[src/rtl/uart_pkg.sv]
// UART shared definitions: frame FSM states and default framing.
// Used by the tx arbiter and the receiver.
package uart_pkg;

  localparam int UART_DATA_W    = 8;
  localparam int UART_STOP_BITS = 1;

  typedef enum logic [2:0] {
    ST_IDLE,
    ST_SYNC,
    ST_START,
    ST_DATA,
    ST_STOP
  } uart_state_e;

  function automatic int frame_len(
    input int data_w,
    input int stop_bits
  );
    return 1 + data_w + stop_bits;
  endfunction

endpackage

[src/rtl/rr_arbiter.sv]
// Combinational round-robin arbiter: first set request at or after ptr,
// wrapping modulo N, wins.
module rr_arbiter #(
  parameter int N = 4
) (
  input  logic [N-1:0]         req,
  input  logic [$clog2(N)-1:0] ptr,
  input  logic                 enable,
  output logic [N-1:0]         gnt,
  output logic [$clog2(N)-1:0] gnt_idx,
  output logic                 any
);

  localparam int IW = $clog2(N);

  int             w_sum;
  logic [IW-1:0]  w_pos;

  always_comb begin
    gnt     = '0;
    gnt_idx = '0;
    any     = 1'b0;
    w_sum   = 0;
    w_pos   = '0;
    for (int k = 0; k < N; k++) begin
      w_sum = int'(ptr) + k;
      if (w_sum >= N) w_sum = w_sum - N;
      w_pos = IW'(w_sum);
      if (enable && !any && req[w_pos]) begin
        any        = 1'b1;
        gnt[w_pos] = 1'b1;
        gnt_idx    = w_pos;
      end
    end
  end

endmodule

[src/rtl/uart_tx_arbiter.sv]
// Round-robin shared UART transmitter: grants one producer per frame,
// then serialises start, LSB-first data and stop bits on baud ticks.
module uart_tx_arbiter
  import uart_pkg::*;
#(
  parameter int NUM_REQ   = 4,
  parameter int DATA_W    = UART_DATA_W,
  parameter int STOP_BITS = UART_STOP_BITS
) (
  input  logic                        clk,
  input  logic                        rst,
  input  logic                        baud_tick,
  input  logic [NUM_REQ-1:0]          req_valid,
  input  logic [NUM_REQ*DATA_W-1:0]   req_data,
  output logic [NUM_REQ-1:0]          req_ready,
  output logic [$clog2(NUM_REQ)-1:0]  grant_id,
  output logic                        busy,
  output logic                        frame_done,
  output logic                        tx
);

  localparam int IW = $clog2(NUM_REQ);
  localparam int BW = $clog2(DATA_W + 1);

  localparam logic [BW-1:0] LAST_BIT  = BW'(DATA_W - 1);
  localparam logic          LAST_STOP = 1'(STOP_BITS - 1);

  uart_state_e         r_state;
  logic [NUM_REQ-1:0]  r_ready;
  logic [IW-1:0]       r_grant;
  logic [IW-1:0]       r_ptr;
  logic [DATA_W-1:0]   r_shift;
  logic [BW-1:0]       r_bit;
  logic                r_stop;
  logic                r_busy;
  logic                r_done;
  logic                r_tx;

  logic                w_idle;
  logic [NUM_REQ-1:0]  w_gnt;
  logic [IW-1:0]       w_idx;
  logic                w_any;
  logic [DATA_W-1:0]   w_data;
  logic [IW-1:0]       w_ptr_nxt;

  assign w_idle    = (r_state == ST_IDLE);
  assign w_data    = req_data[int'(w_idx)*DATA_W +: DATA_W];
  assign w_ptr_nxt = (w_idx == IW'(NUM_REQ - 1)) ? '0
                                                 : w_idx + 1'b1;

  rr_arbiter #(
    .N (NUM_REQ)
  ) u_arb (
    .req     (req_valid),
    .ptr     (r_ptr),
    .enable  (w_idle),
    .gnt     (w_gnt),
    .gnt_idx (w_idx),
    .any     (w_any)
  );

  // A tick landing while req_ready is still up belongs to the grant
  // cycle and must not start the frame.
  always_ff @(posedge clk or negedge rst) begin
    if (!rst) begin
      r_state <= ST_IDLE;
      r_ready <= '0;
      r_grant <= '0;
      r_ptr   <= '0;
      r_shift <= '0;
      r_bit   <= '0;
      r_stop  <= 1'b0;
      r_busy  <= 1'b0;
      r_done  <= 1'b0;
      r_tx    <= 1'b1;
    end else begin
      r_ready <= '0;
      r_done  <= 1'b0;
      unique case (r_state)
        ST_IDLE: begin
          r_tx <= 1'b1;
          if (w_any) begin
            r_ready <= w_gnt;
            r_grant <= w_idx;
            r_ptr   <= w_ptr_nxt;
            r_shift <= w_data;
            r_busy  <= 1'b1;
            r_state <= ST_SYNC;
          end
        end
        ST_SYNC: begin
          if (baud_tick && (r_ready == '0)) begin
            r_tx    <= 1'b0;
            r_state <= ST_START;
          end
        end
        ST_START: begin
          if (baud_tick) begin
            r_tx    <= r_shift[0];
            r_shift <= r_shift >> 1;
            r_bit   <= '0;
            r_state <= ST_DATA;
          end
        end
        ST_DATA: begin
          if (baud_tick) begin
            if (r_bit == LAST_BIT) begin
              r_tx    <= 1'b1;
              r_stop  <= 1'b0;
              r_state <= ST_STOP;
            end else begin
              r_tx    <= r_shift[0];
              r_shift <= r_shift >> 1;
              r_bit   <= r_bit + 1'b1;
            end
          end
        end
        ST_STOP: begin
          if (baud_tick) begin
            if (r_stop == LAST_STOP) begin
              r_done  <= 1'b1;
              r_busy  <= 1'b0;
              r_state <= ST_IDLE;
            end else begin
              r_stop  <= r_stop + 1'b1;
            end
          end
        end
        default: begin
          r_tx    <= 1'b1;
          r_busy  <= 1'b0;
          r_state <= ST_IDLE;
        end
      endcase
    end
  end

  assign req_ready  = r_ready;
  assign grant_id   = r_grant;
  assign busy       = r_busy;
  assign frame_done = r_done;
  assign tx         = r_tx;

endmodule
[config.mk]
export PLATFORM = asap7
export DESIGN_NAME = uart_tx_arbiter
export DESIGN_NICKNAME = d
export VERILOG_FILES = /design/src/rtl/uart_pkg.sv /design/src/rtl/rr_arbiter.sv /design/src/rtl/uart_tx_arbiter.sv
export SDC_FILE = /design/constraint.sdc
export NUM_CORES = 1
export LEC_CHECK = 0
export BUFFER_PORTS_ARGS = -buffer_cell BUFx2_ASAP7_75t_R
export CORE_UTILIZATION = 56
export CORNER = BC
export CTS_CLUSTER_SIZE = 12
export DETAILED_ROUTE_END_ITERATION = 8
export GPL_TIMING_DRIVEN = 0
export MAX_ROUTING_LAYER = M5
export PLACE_DENSITY = 0.82
export SLEW_MARGIN = 20
export SYNTH_ARGS = -nofsm -noshare
export SYNTH_HDL_FRONTEND = slang
export SYNTH_SLANG_ARGS = --single-unit
[constraint.sdc]
# times in ps, capacitances in fF
create_clock -name clk -period 366 [get_ports clk]
set_clock_uncertainty 20 [all_clocks]
set_input_delay 18.3 -clock clk [delete_from_list [all_inputs] [get_ports clk]]
set_output_delay 18.3 -clock clk [all_outputs]
set_load 1 [all_outputs]
# Word level (Yosys, flattened, before mapping)
# Index checks and enable logic that the tools add are counted.
[word_totals]
elab_cells = 149
out_inout_bits = 9
inputBits = 39
ff_bits = 27
[op_classes]
shifts = 1
n_bitwise = 5
eq_ne = 14
n_reduce_logical = 28
mux = 69
n_addsub = 10
magnitude_cmp = 12
[ops]
columns = ["operator", "n"]
rows = [
  ["$mux 4", 9],
  ["$mux 8", 4],
  ["$shiftx 32x6->8", 1],
  ["$mux 1", 26],
  ["$pmux 8 s3", 1],
  ["$mux 3", 7],
  ["$mux 2", 9],
  ["$ne 2x2->1 const B", 8],
  ["$reduce_and 4->1", 4],
  ["$pmux 3 s5", 1],
  ["$logic_and 1x1->1", 12],
  ["$lt 2x3->1 const B", 4],
  ["$or 4x4->4", 3],
  ["$ge 3x3->1 const B", 3],
  ["$bmux 1 s2", 4],
  ["$demux 1 s2", 4],
  ["$ge 2x1->1 const B", 4],
  ["$pmux 4 s2", 1],
  ["$sub 2x1->2 const B", 4],
  ["$reduce_and 7->1", 1],
  ["$add 2x2->3 const B", 2],
  ["$eq 3x2->1 const B", 2],
  ["$reduce_and 5->1", 1],
  ["$add 4x1->4 const B", 1],
  ["other kinds (19)", 23],
]

# Depth between registers and ports, before layout
# Gate-level depths: netlist of run 1.
[depth]
ltp_word = 21
depth_mapped = 9
ltp_nobuf = 7

# By module
# From an unflattened synthesis of run 1, not the netlist that was laid out.
[unflattened]
hier_cells = 259
area_unflattened_um2 = 32.688
[modules_own_cells]
columns = ["module", "seq_area_each_um2", "n_inst", "area_each_um2", "cells_per_inst"]
rows = [
  ["uart_tx_arbiter", 9.856, 1, 25.646, 192],
  ["rr_arbiter", 0.000, 1, 7.042, 67],
]

# Worst setup path before layout of run 1
# Ideal clock, no wire load.
[synth_timing]
path_type = "reg-to-reg"
start = "reg r_ptr[1]"
end = "reg r_shift[4]"
path_buffers = 1
t_arrival_ps = 262.8
synth_period_minus_slack_ps = 288.5
required_time_ps = 340.3
slack_ps = 77.5
path_stages_with_launch = 9
cell_sequence = "DFFASRHQNx1 OR2x2 OA211x2 OR4x2 AOI211x1 BUFx6f AOI21x1 OA211x2 AO221x2"
[synth_between]
elab_chain_len = 21
[synth_rtl]
columns = ["element", "line_no", "text"]
rows = [
  ["start, declared", "uart_tx_arbiter.sv:31", "logic [IW-1:0] r_ptr;"],
  ["start signal, assigned", "uart_tx_arbiter.sv:85", "r_ptr <= w_ptr_nxt;"],
  ["$ge 2x3->1 / $sub 2x1->2 (equally long branches)", "rr_arbiter.sv:27", "if (w_sum >= N) w_sum = w_sum - N;"],
  ["$mux 2", "rr_arbiter.sv:27", ""],
  ["$bmux 1 s2", "rr_arbiter.sv:29", "if (enable && !any && req[w_pos]) begin"],
  ["$mux 1 (implied by the code)", "rr_arbiter.sv:29", ""],
  ["$logic_and 1x1->1", "rr_arbiter.sv:29", ""],
  ["$mux 1", "rr_arbiter.sv:29", ""],
  ["$logic_not 1->1", "rr_arbiter.sv:29", ""],
  ["$logic_and 1x1->1 (2 in a row)", "rr_arbiter.sv:29", ""],
  ["(+2 left out)", "--", ""],
  ["$logic_and 1x1->1 (2 in a row)", "rr_arbiter.sv:29", ""],
  ["$mux 1", "rr_arbiter.sv:29", ""],
  ["$logic_not 1->1", "rr_arbiter.sv:29", ""],
  ["$logic_and 1x1->1 (2 in a row)", "rr_arbiter.sv:29", ""],
  ["$mux 2", "rr_arbiter.sv:29", ""],
  ["$shiftx 32x6->8", "uart_tx_arbiter.sv:47", "assign w_data = req_data[int'(w_idx)*DATA_W +: DATA_W];"],
  ["$mux 8", "uart_tx_arbiter.sv:82", "if (w_any) begin"],
  ["$pmux 8 s3", "uart_tx_arbiter.sv:79", "unique case (r_state)"],
  ["end signal, assigned", "uart_tx_arbiter.sv:86", "r_shift <= w_data;"],
  ["end signal, assigned", "uart_tx_arbiter.sv:100", "r_shift <= r_shift >> 1;"],
  ["end signal, assigned", "uart_tx_arbiter.sv:113", "r_shift <= r_shift >> 1;"],
  ["end, declared", "uart_tx_arbiter.sv:32", "logic [DATA_W-1:0] r_shift;"],
]
# Several ways; a longest one is shown, not always the timed one. The select of a mux whose other input is x is not followed.
# A chain may end at the register's enable or synchronous reset.

# Worst setup path in the final report of run 1
[layout_timing]
start = "reg r_ptr[1]"
end = "reg r_shift[7]"
# The elaborated chain is that of the path after synthesis.

==> qor.yml, run 1 <==
cts_tree: "built"
synth_sequential_area_ratio_pct: 31.1
start_util_pct: 58.4
cp_slowest_cell: "DFFASRHQNx1"
synth-main-ff-cell: "DFFASRHQNx1"
drv_slew: 0
ys_ff_latch: 26
rsz0062_at_grt: "no"
cts.path.max_buffers: 2
drv_cap: 0
fp.dieW_um: 9.53
final_cell_mix: "BUFx2, INVx1, DFFASRHQNx1, TIEHIx1, AND3x1"
p_leak_nw: 22.1
io_buffers: 47
postRouteAntennaNets: 0
placed_area_um2: 37.8
cts_resized: 0
drt_pass1_iterations: 4
grt_max_degree: 27
final_common_cell: "BUFx2"
overflow: 0
period_minus_slack_ps: 316
worstSetupPathType: "register to register"
slowest_delay_ps: 64
die_area_um2: 90.7
path_common_cell: "BUFx2"
grtUsageTotal_pct: 11.9
crit_path_max_fanout: 10
crit_chain: "BUFx2 -> OA211x2 -> OA211x2 -> AO21x1 -> BUFx2 -> OR3x1 -> AOI21x1 -> BUFx2 -> AO221x1 -> BUFx2"
hold_path_class: "primary input to register"
design_area_um2: 39.5
fillCellCount: 306
crit_family: "compound AO/OA/AOI/OAI gates"
powerDensity_nw_per_um2: 19400
root_buffer: "BUFx2"
crit_path_end_kind: "register"
post_drt_via_cell_ratio: 6.80
fin_cells: 396
grt_pass1_vias: 2514
boundaryPins: 48
fmax_mhz: 3160
cts_buffers: 3
place_inst: 374
drt_iter0_drc: 58
syn2layout_area_growth_pct: 24.6
nets: 382
synth-async-reset-ratio_pct: 100
timing.critical_path.buf_inv: 4
total_power_w: 0.000769
regArea_um2: 9.86
netlist_area_um2: 31.7
holdWs_ps: 1.51
critPathRequiredTime_ps: 371
place.gp.congestion: 0.581
multi_input_area_um2: 18.9
totalWireLength_um: 668
drive_gt1_share_pct: 40.4
num_vias: 2693
status: "completed"
rows: 27
clk_pin_slew_ps: 31
grt_pass1_wl_um: 1090
core-area_um2: 54.3
ys_types: 33
clock-sinks: 26
slew_headroom_pct: 72.3
startpoint_type: "register"
worst_pin_slew_ps: 88.8
dp_hpwl_um: 525
syn_inst: 248
fin_crit_sh_pct: 86.5
rrSetupSlack_ps: 50
finalHoldViolCount: 0
wire_per_inst_um: 1.69
h-tree-depth: 1
num_antenna_cells: 0
fp.dieH_um: 9.53
crit_arrival_ps: 321
fin_tns_setup_ps: 0
avgSynthCellArea_um2: 0.128
ir_drop_mv: 4.12
setup_viol: 0
drc_errors: 0
ys_warn_count: 1
clk_latency_ps: 37
worst register-to-register path: cells and delay by family, from the launching register on:
family / cells / stage delay, ps
and+or+nand+nor: 1 / 28
AOI/OAI and AO/OA: 5 / 102
DFF: 1 / 64
buffers and inverters: 4 / 91
synth_stat cells (6+ instances only):
cell / count / share of area (%)
INVx1: 28 / 3.9
DFFASRHQNx1: 26 / 31
AND3x1: 20 / 5.5
BUFx2: 16 / 3.7
OA211x2: 15 / 5.5
OA21x2: 15 / 4.8
AOI21x1: 13 / 4.8
OR3x1: 13 / 3.6
AO21x1: 12 / 3.3
NOR2x1: 12 / 3.3
NAND2x1: 10 / 2.8
OAI21x1: 9 / 3.3
AND2x2: 7 / 1.9
AO221x1: 7 / 3.2
AOI22x1: 7 / 3.2
OAI22x1: 6 / 2.8
cell type report:
cell class | count | area share, %
multi-input cells | 172 | 47.7
flip-flops and latches | 26 | 24.9
repair buffers | 65 | 12.0
plain buffers | 19 | 4.06
well taps | 54 | 3.98
inverters | 30 | 3.47
tie cells | 26 | 2.88
clock buffers | 4 | 0.996
cell families (layout without fill, tap and decap cells):
logic type / Yosys count / in the layout / synth area share, %
AND/OR/NAND/NOR: 75 / 75 / 21.3
AO/OA/AOI/OAI: 96 / 96 / 37.6
buffers and inverters: 49 / 118 / 9.38
other: 1 / 26 / 0.138
XOR/XNOR: 1 / 1 / 0.506
flip-flops: 26 / 26 / 31.1
layer usage:
layer | wire [um] | global-route usage [%] | up-vias
M1 | - | - | 1064
M2 | 253 | 21.8 | 1439
M3 | 334 | 18.7 | 169
M4 | 62 | 1.61 | 21
M5 | 18 | 2.26 | 0
M6 | 0 | - | 0
M7 | 0 | - | -
power by group:
group	total, W	internal, W	switching [W]
logic	0.000515	0.000243	0.000272
clock network	0.0000540	0.0000236	0.0000305
registers	0.000199	0.000163	0.0000362
registers in the layout, indices dropped and copies added, names as in the netlist:
register and flops:
tx 1, r_shift 8, req_ready 4, frame_done 1, busy 1, grant_id 2, r_ptr 2, r_bit 4
r_state 3
metrics by stage:
step | setup slack, ps | util, %
2_1_floorplan | 77.5 | -
3_5_place_dp | 62.4 | 69.6
3_3_place_gp | 63.2 | 69.6
5_1_grt | 43.4 | 72.8
4_1_cts | 52.6 | 72.8
6_report | 49.5 | 72.8
path summary, 6_finish.rpt:
path / from / endpoint / cells after the start
worst max register to register: r_ptr[1]$_DFFE_PN0P_ / r_shift[7]$_DFFE_PN0P_ / 10
worst min register to register: grant_id[1]$_DFFE_PN0P_ / grant_id[1]$_DFFE_PN0P_ / 1
max in group asynchronous: rst / tx$_DFFE_PN1P_ / 4
worst max-delay path: r_ptr[1]$_DFFE_PN0P_ / r_shift[7]$_DFFE_PN0P_ / 10
min in group asynchronous: rst / r_bit[3]$_DFFE_PN0P_ / 4
worst min-delay path: req_data[17] / r_shift[1]$_DFFE_PN0P_ / 5
repair_timing:
| action | in CTS | in global routing |
|---|---|---|
| setup buffers | 0 | 0 |
| hold buffers | 18 | 0 |
| endpoints found under the hold margin | 38 | 0 |
Note: power is estimated with default switching activity, not from simulation.
==> inputs of run 2 (changes only) <==
- PLACE_DENSITY: 0.82 -> 0.83
- clock period: 366 -> 360 ps (I/O delays scaled with it)
==> qor.yml, run 2 (synthesized netlist as in run 1, its figures left out) <==
status: "completed"
powerDensity_nw_per_um2: 19600  # +0.69%
period_minus_slack_ps: 314  # -1.99 ps
total_power_w: 0.000769  # about the same
largest_register: "r_shift"
overflow: 0  # unchanged
fp.dieH_um: 9.53  # unchanged
reg2reg_to: "r_shift[7]$_DFFE_PN0P_"
cts.path.max_buffers: 2  # unchanged
wl_m4_um: 63  # +1.6%
grt_pass1_wl_um: 1120  # +2.9%
grt_pass1_vias: 2576  # +2.5%
nets: 381  # -0.26%
clk_pin_slew_ps: 32  # about the same
clock-sinks: 26  # unchanged
crit_start: "r_ptr[1]$_DFFE_PN0P_"
die_area_um2: 90.7  # unchanged
wl_m2_um: 245  # -3.2%
start_util_pct: 58.4  # unchanged
slew_headroom_pct: 73.1  # +0.85 points
p_leak_nw: 21.8  # -1.0%
fin_crit_sh_pct: 87.3  # +0.89 points
setup_viol: 0  # unchanged
fp.dieW_um: 9.53  # unchanged
wl_m3_um: 339  # +1.5%
hold_path_class: "primary input to register"
fmax_mhz: 3180  # +0.63%
drt_iter0_drc: 59  # +1.7%
drt_pass1_iterations: 4  # unchanged
boundaryPins: 48  # unchanged
rsz0062_at_grt: "no"
cts_tree: "built"
dp_slack_ps: 57.9  # -4.53 ps
drc_errors: 0  # unchanged
place_inst: 374  # unchanged
crit_arrival_ps: 323  # +2 ps
totalWireLength_um: 670  # +0.30%
crit_path_max_fanout: 10  # unchanged
grtUsageTotal_pct: 12.3  # +0.38 points
postRouteAntennaNets: 0  # unchanged
drv_slew: 0  # unchanged
fin_util_pct: 72.3  # -0.46 points
critPathRequiredTime_ps: 368  # -2 ps
cp-endpoint: "r_shift[7]$_DFFE_PN0P_"
place.gp.congestion: 0.585  # +0.65%
root_buffer: "BUFx2"
io_buffers: 47  # unchanged
num_antenna_cells: 0  # unchanged
rows: 27  # unchanged
drive_gt1_share_pct: 40.0  # -0.35 points
drv_cap: 0  # unchanged
final_common_cell: "BUFx2"
ir_drop_mv: 3.62  # -12%
crit-reg2reg-launch: "r_ptr[1]$_DFFE_PN0P_"
crit_path_end_kind: "register"
worstSetupPathType: "register to register"
fillCellCount: 336  # +9.8%
startpoint_type: "register"
largest_reg_flops: 8  # unchanged
final_cell_mix: "BUFx2, INVx1, DFFASRHQNx1, TIEHIx1, AND3x1"
h-tree-depth: 1  # unchanged
finalHoldViolCount: 0  # unchanged
core-area_um2: 54.3  # unchanged
fin_cells: 394  # -0.51%
syn2layout_area_growth_pct: 23.8
setup_slack_ps: 45.5  # -4.01 ps
cts_buffers: 3  # unchanged
wire_per_inst_um: 1.70  # +0.81%
num_vias: 2768  # +2.8%
dp_hpwl_um: 535  # +1.9%
worst-r2r-cell-count: 10  # unchanged
clk_latency_ps: 37  # about the same
fin_tns_setup_ps: 0  # unchanged
worst_pin_slew_ps: 86.0  # -2.73 ps
grt_max_degree: 27  # unchanged
post_drt_via_cell_ratio: 7.03  # +3.3%
rrSetupSlack_ps: 46  # -4 ps
==> run 2: per-stage QoR <==
| step | area (um^2) | hold WS (ps) |
|---|---|---|
| detailed placement | 37.8 | 12.9 |
| global placement | 37.8 | 12.4 |
| global route | 39.3 | 0.733 |
| floorplan | 32.8 | -27.8 |
| finish | 39.3 | 1.31 |
| CTS | 39.3 | 1.21 |
==> run 2: worst min-delay path by stage <==
stage / start / to / slack [ps] / cells after the start
2_1_floorplan: rst / tx$_DFFE_PN1P_ / -28 / 0
3_3_place_gp: rst / r_bit[3]$_DFFE_PN0P_ / 12 / 1
3_5_place_dp: rst / r_bit[3]$_DFFE_PN0P_ / 13 / 1
4_1_cts: req_data[19] / r_shift[3]$_DFFE_PN0P_ / 1 / 5
5_1_grt: req_data[19] / r_shift[3]$_DFFE_PN0P_ / 0.7 / 5
6_report: req_data[19] / r_shift[3]$_DFFE_PN0P_ / 1 / 5
==> run 2: per-layer routing <==
| layer | GRT usage (%) | part of all wire (%) |
|---|---|---|
| M7 | - | 0 |
| M6 | - | 0 |
| M5 | 2.64 | 3.3 |
| M4 | 1.88 | 9.4 |
| M3 | 20.0 | 51 |
| M2 | 21.2 | 37 |
==> run 2: critical path: stages, from the launching register on <==
cell and delay, ps:
DFFASRHQNx1 63, BUFx2 32, OA211x2 32, OA211x2 24, AO21x1 22, BUFx2 30, OR3x1 27, AOI21x1 8
BUFx2 15, AO221x1 14, BUFx2 13
==> run 2: cell type report <==
class / instances / area (um^2) / area share (%)
buffer: 19 / 1.60 / 4.08
tap: 54 / 1.57 / 4.01
sequential: 26 / 9.86 / 25.1
clock buffer: 3 / 0.219 / 0.557
tie: 26 / 1.14 / 2.90
timing repair buffer: 64 / 4.67 / 11.9
inverter: 30 / 1.37 / 3.49
multi-input combinational: 172 / 18.9 / 48.0
==> run 2: what timing repair did <==
| item | in CTS | in global routing |
|---|---|---|
| gates resized for setup | 0 | 0 |
| endpoints found under the hold margin | 38 | 0 |
| setup buffers | 0 | 0 |
| hold buffers | 17 | 0 |
==> run 2: power breakdown <==
group	total (W)	internal (W)	switching, W
clock network	0.0000423	0.0000115	0.0000308
logic	0.000523	0.000247	0.000277
registers	0.000203	0.000166	0.0000373
==> inputs of run 3 (changes only) <==
==> constraint.sdc (replaced) <==
# times in ps, capacitances in fF
create_clock -name clk -period 360 [get_ports clk]
set_clock_uncertainty 20 [all_clocks]
set_input_delay 36 -clock clk [delete_from_list [all_inputs] [get_ports clk]]
set_output_delay 36 -clock clk [all_outputs]
set_load 1 [all_outputs]
==> qor.yml, run 3 (synthesized netlist as in run 1, its figures left out) <==
pwr-share-clk_pct: 5.6  # about the same
grt_pass1_wl_um: 1080  # -3.0%
dp_hpwl_um: 535  # unchanged
drc_errors: 0  # unchanged
overflow: 0  # unchanged
crit_arrival_ps: 326  # +3 ps
cts_tree: "built"
p_leak_nw: 21.2  # -3.0%
fp.dieW_um: 9.53  # unchanged
die_area_um2: 90.7  # unchanged
clk_latency_ps: 37  # about the same
multi_input_area_um2: 18.9  # unchanged
boundaryPins: 48  # unchanged
hold_buffers: 2  # -15
core-area_um2: 54.3  # unchanged
postRouteAntennaNets: 0  # unchanged
rows: 27  # unchanged
clock-sinks: 26  # unchanged
start_util_pct: 58.4  # unchanged
totalWireLength_um: 657  # -1.9%
grtUsageTotal_pct: 12.0  # -0.36 points
drt_pass1_iterations: 4  # unchanged
power.switching_w: 0.000344  # -0.21%
drt_iter0_drc: 44  # -25%
grt_max_degree: 27  # unchanged
largest_register: "r_shift"
cts_resized: 0  # unchanged
fmax_mhz: 3210  # +0.88%
powerDensity_nw_per_um2: 20000  # +2.1%
placed_area_um2: 37.8  # unchanged
crit_path_max_fanout: 10  # unchanged
power.share.sequential_pct: 26.6  # +0.2 points
swShare_pct: 45.0  # +0.17 points
num_vias: 2676  # -3.3%
comb_power_share_pct: 67.9  # -0.2 points
cts.path.max_buffers: 2  # unchanged
design_area_um2: 38.3  # -2.6%
setup_viol: 0  # unchanged
post_drt_via_cell_ratio: 7.04  # +0.24%
num_antenna_cells: 0  # unchanged
finalHoldViolCount: 0  # unchanged
fin_tns_setup_ps: 0  # unchanged
drv_cap: 0  # unchanged
hold_path_class: "primary input to register"
rsz0062_at_grt: "no"
worst_pin_slew_ps: 86.7  # +0.688 ps
slew_headroom_pct: 72.9  # -0.21 points
root_buffer: "BUFx2"
final_cell_mix: "BUFx2, INVx1, DFFASRHQNx1, TIEHIx1, AND3x1"
place.gp.congestion: 0.585  # unchanged
syn2layout_area_growth_pct: 20.6
clk_pin_slew_ps: 32  # about the same
worstSetupPathType: "register to register"
cts_buffers: 3  # unchanged
fp.dieH_um: 9.53  # unchanged
fillCellCount: 335  # -0.30%
critPathRequiredTime_ps: 374  # +6 ps
ir_drop_mv: 3.57  # -1.6%
final_common_cell: "BUFx2"
grt_pass1_vias: 2484  # -3.6%
wire_per_inst_um: 1.73  # +1.7%
regArea_um2: 9.86  # unchanged
startpoint_type: "register"
nets: 367  # -3.7%
period_minus_slack_ps: 312  # -2.74 ps
crit_path_end_kind: "register"
power.internal_w: 0.000420  # -0.91%
drv_slew: 0  # unchanged
largest_reg_flops: 8  # unchanged
io_buffers: 47  # unchanged
status: "completed"
drive_gt1_share_pct: 37.4  # -2.6 points
fin_crit_sh_pct: 86.6  # -0.76 points
h-tree-depth: 1  # unchanged
postCtsSetupRepairBufs: 0  # unchanged
total_power_w: 0.000764  # -0.60%
[run 3: cell types whose count changed in the layout (fill, tap and decap cells not counted), sizes merged]
| cell | delta |
|---|---|
| BUF | -14 |
[run 3: cell type report]
class                      count  share of cell area [%]
multi-input combinational    172                    49.3
buffer                        19                    4.19
tap                           54                    4.12
clock buffer                   3                   0.572
sequential                    26                    25.8
tie                           26                    2.97
timing repair buffer          50                    9.53
inverter                      30                    3.58
[run 3: worst max-delay path, cell delays in order, from the launching register on]
cell         delay, ps
DFFASRHQNx1         63
OR2x2               22
OA211x2             32
OR4x2               39
AOI211x1            41
BUFx6f              26
AOI21x1              9
OA211x2             28
AO221x2             25
[run 3: final timing paths]
check | from | slack (ps) | to | depth (start not counted)
worst max-delay path | r_ptr[1]$_DFFE_PN0P_ | 48 | r_shift[4]$_DFFE_PN0P_ | 8
worst min-delay path | req_data[31] | 0.7 | r_shift[7]$_DFFE_PN0P_ | 4
worst max register to register | r_ptr[1]$_DFFE_PN0P_ | 48 | r_shift[4]$_DFFE_PN0P_ | 8
worst min register to register | grant_id[1]$_DFFE_PN0P_ | 19 | grant_id[1]$_DFFE_PN0P_ | 1
max in group asynchronous | rst | 270 | tx$_DFFE_PN1P_ | 3
min in group asynchronous | rst | 10 | r_bit[1]$_DFFE_PN0P_ | 3
[run 3: stage by stage]
| step | instances | utilization, % | hold slack (ps) | setup WS [ps] |
|---|---|---|---|---|
| 2_1_floorplan | 273 | - | -9.79 | 71.5 |
| 3_3_place_gp | 374 | 69.6 | 18.6 | 56.8 |
| 3_5_place_dp | 374 | 69.6 | 19.5 | 57.9 |
| 4_1_cts | 379 | 70.3 | 0.0117 | 53.3 |
| 5_1_grt | 380 | 70.4 | 1.04 | 44.0 |
| 6_report | 380 | 70.4 | 0.705 | 48.3 |
[run 3: per-layer routing]
metal / part of all wire [%] / vias to the layer above / wire, um / GRT usage [%]
M2: 38 / 1442 / 248 / 21.3
M4: 9.0 / 28 / 59 / 1.75
M6: 0 / 0 / 0 / -
M7: 0 / - / 0 / -
M3: 50 / 173 / 328 / 18.8
M1: - / 1033 / - / -
M5: 3.2 / 0 / 21 / 2.64
[run 3: power groups by stage]
stage	sequential [W]	clock, W	combinational (W)
3_5_place_dp	0.000205	0	0.000516
2_1_floorplan	0.000200	0	0.000448
4_1_cts	0.000203	0.0000419	0.000516
5_1_grt	0.000206	0.0000447	0.000540
3_3_place_gp	0.000205	0	0.000509
6_report	0.000203	0.0000424	0.000519
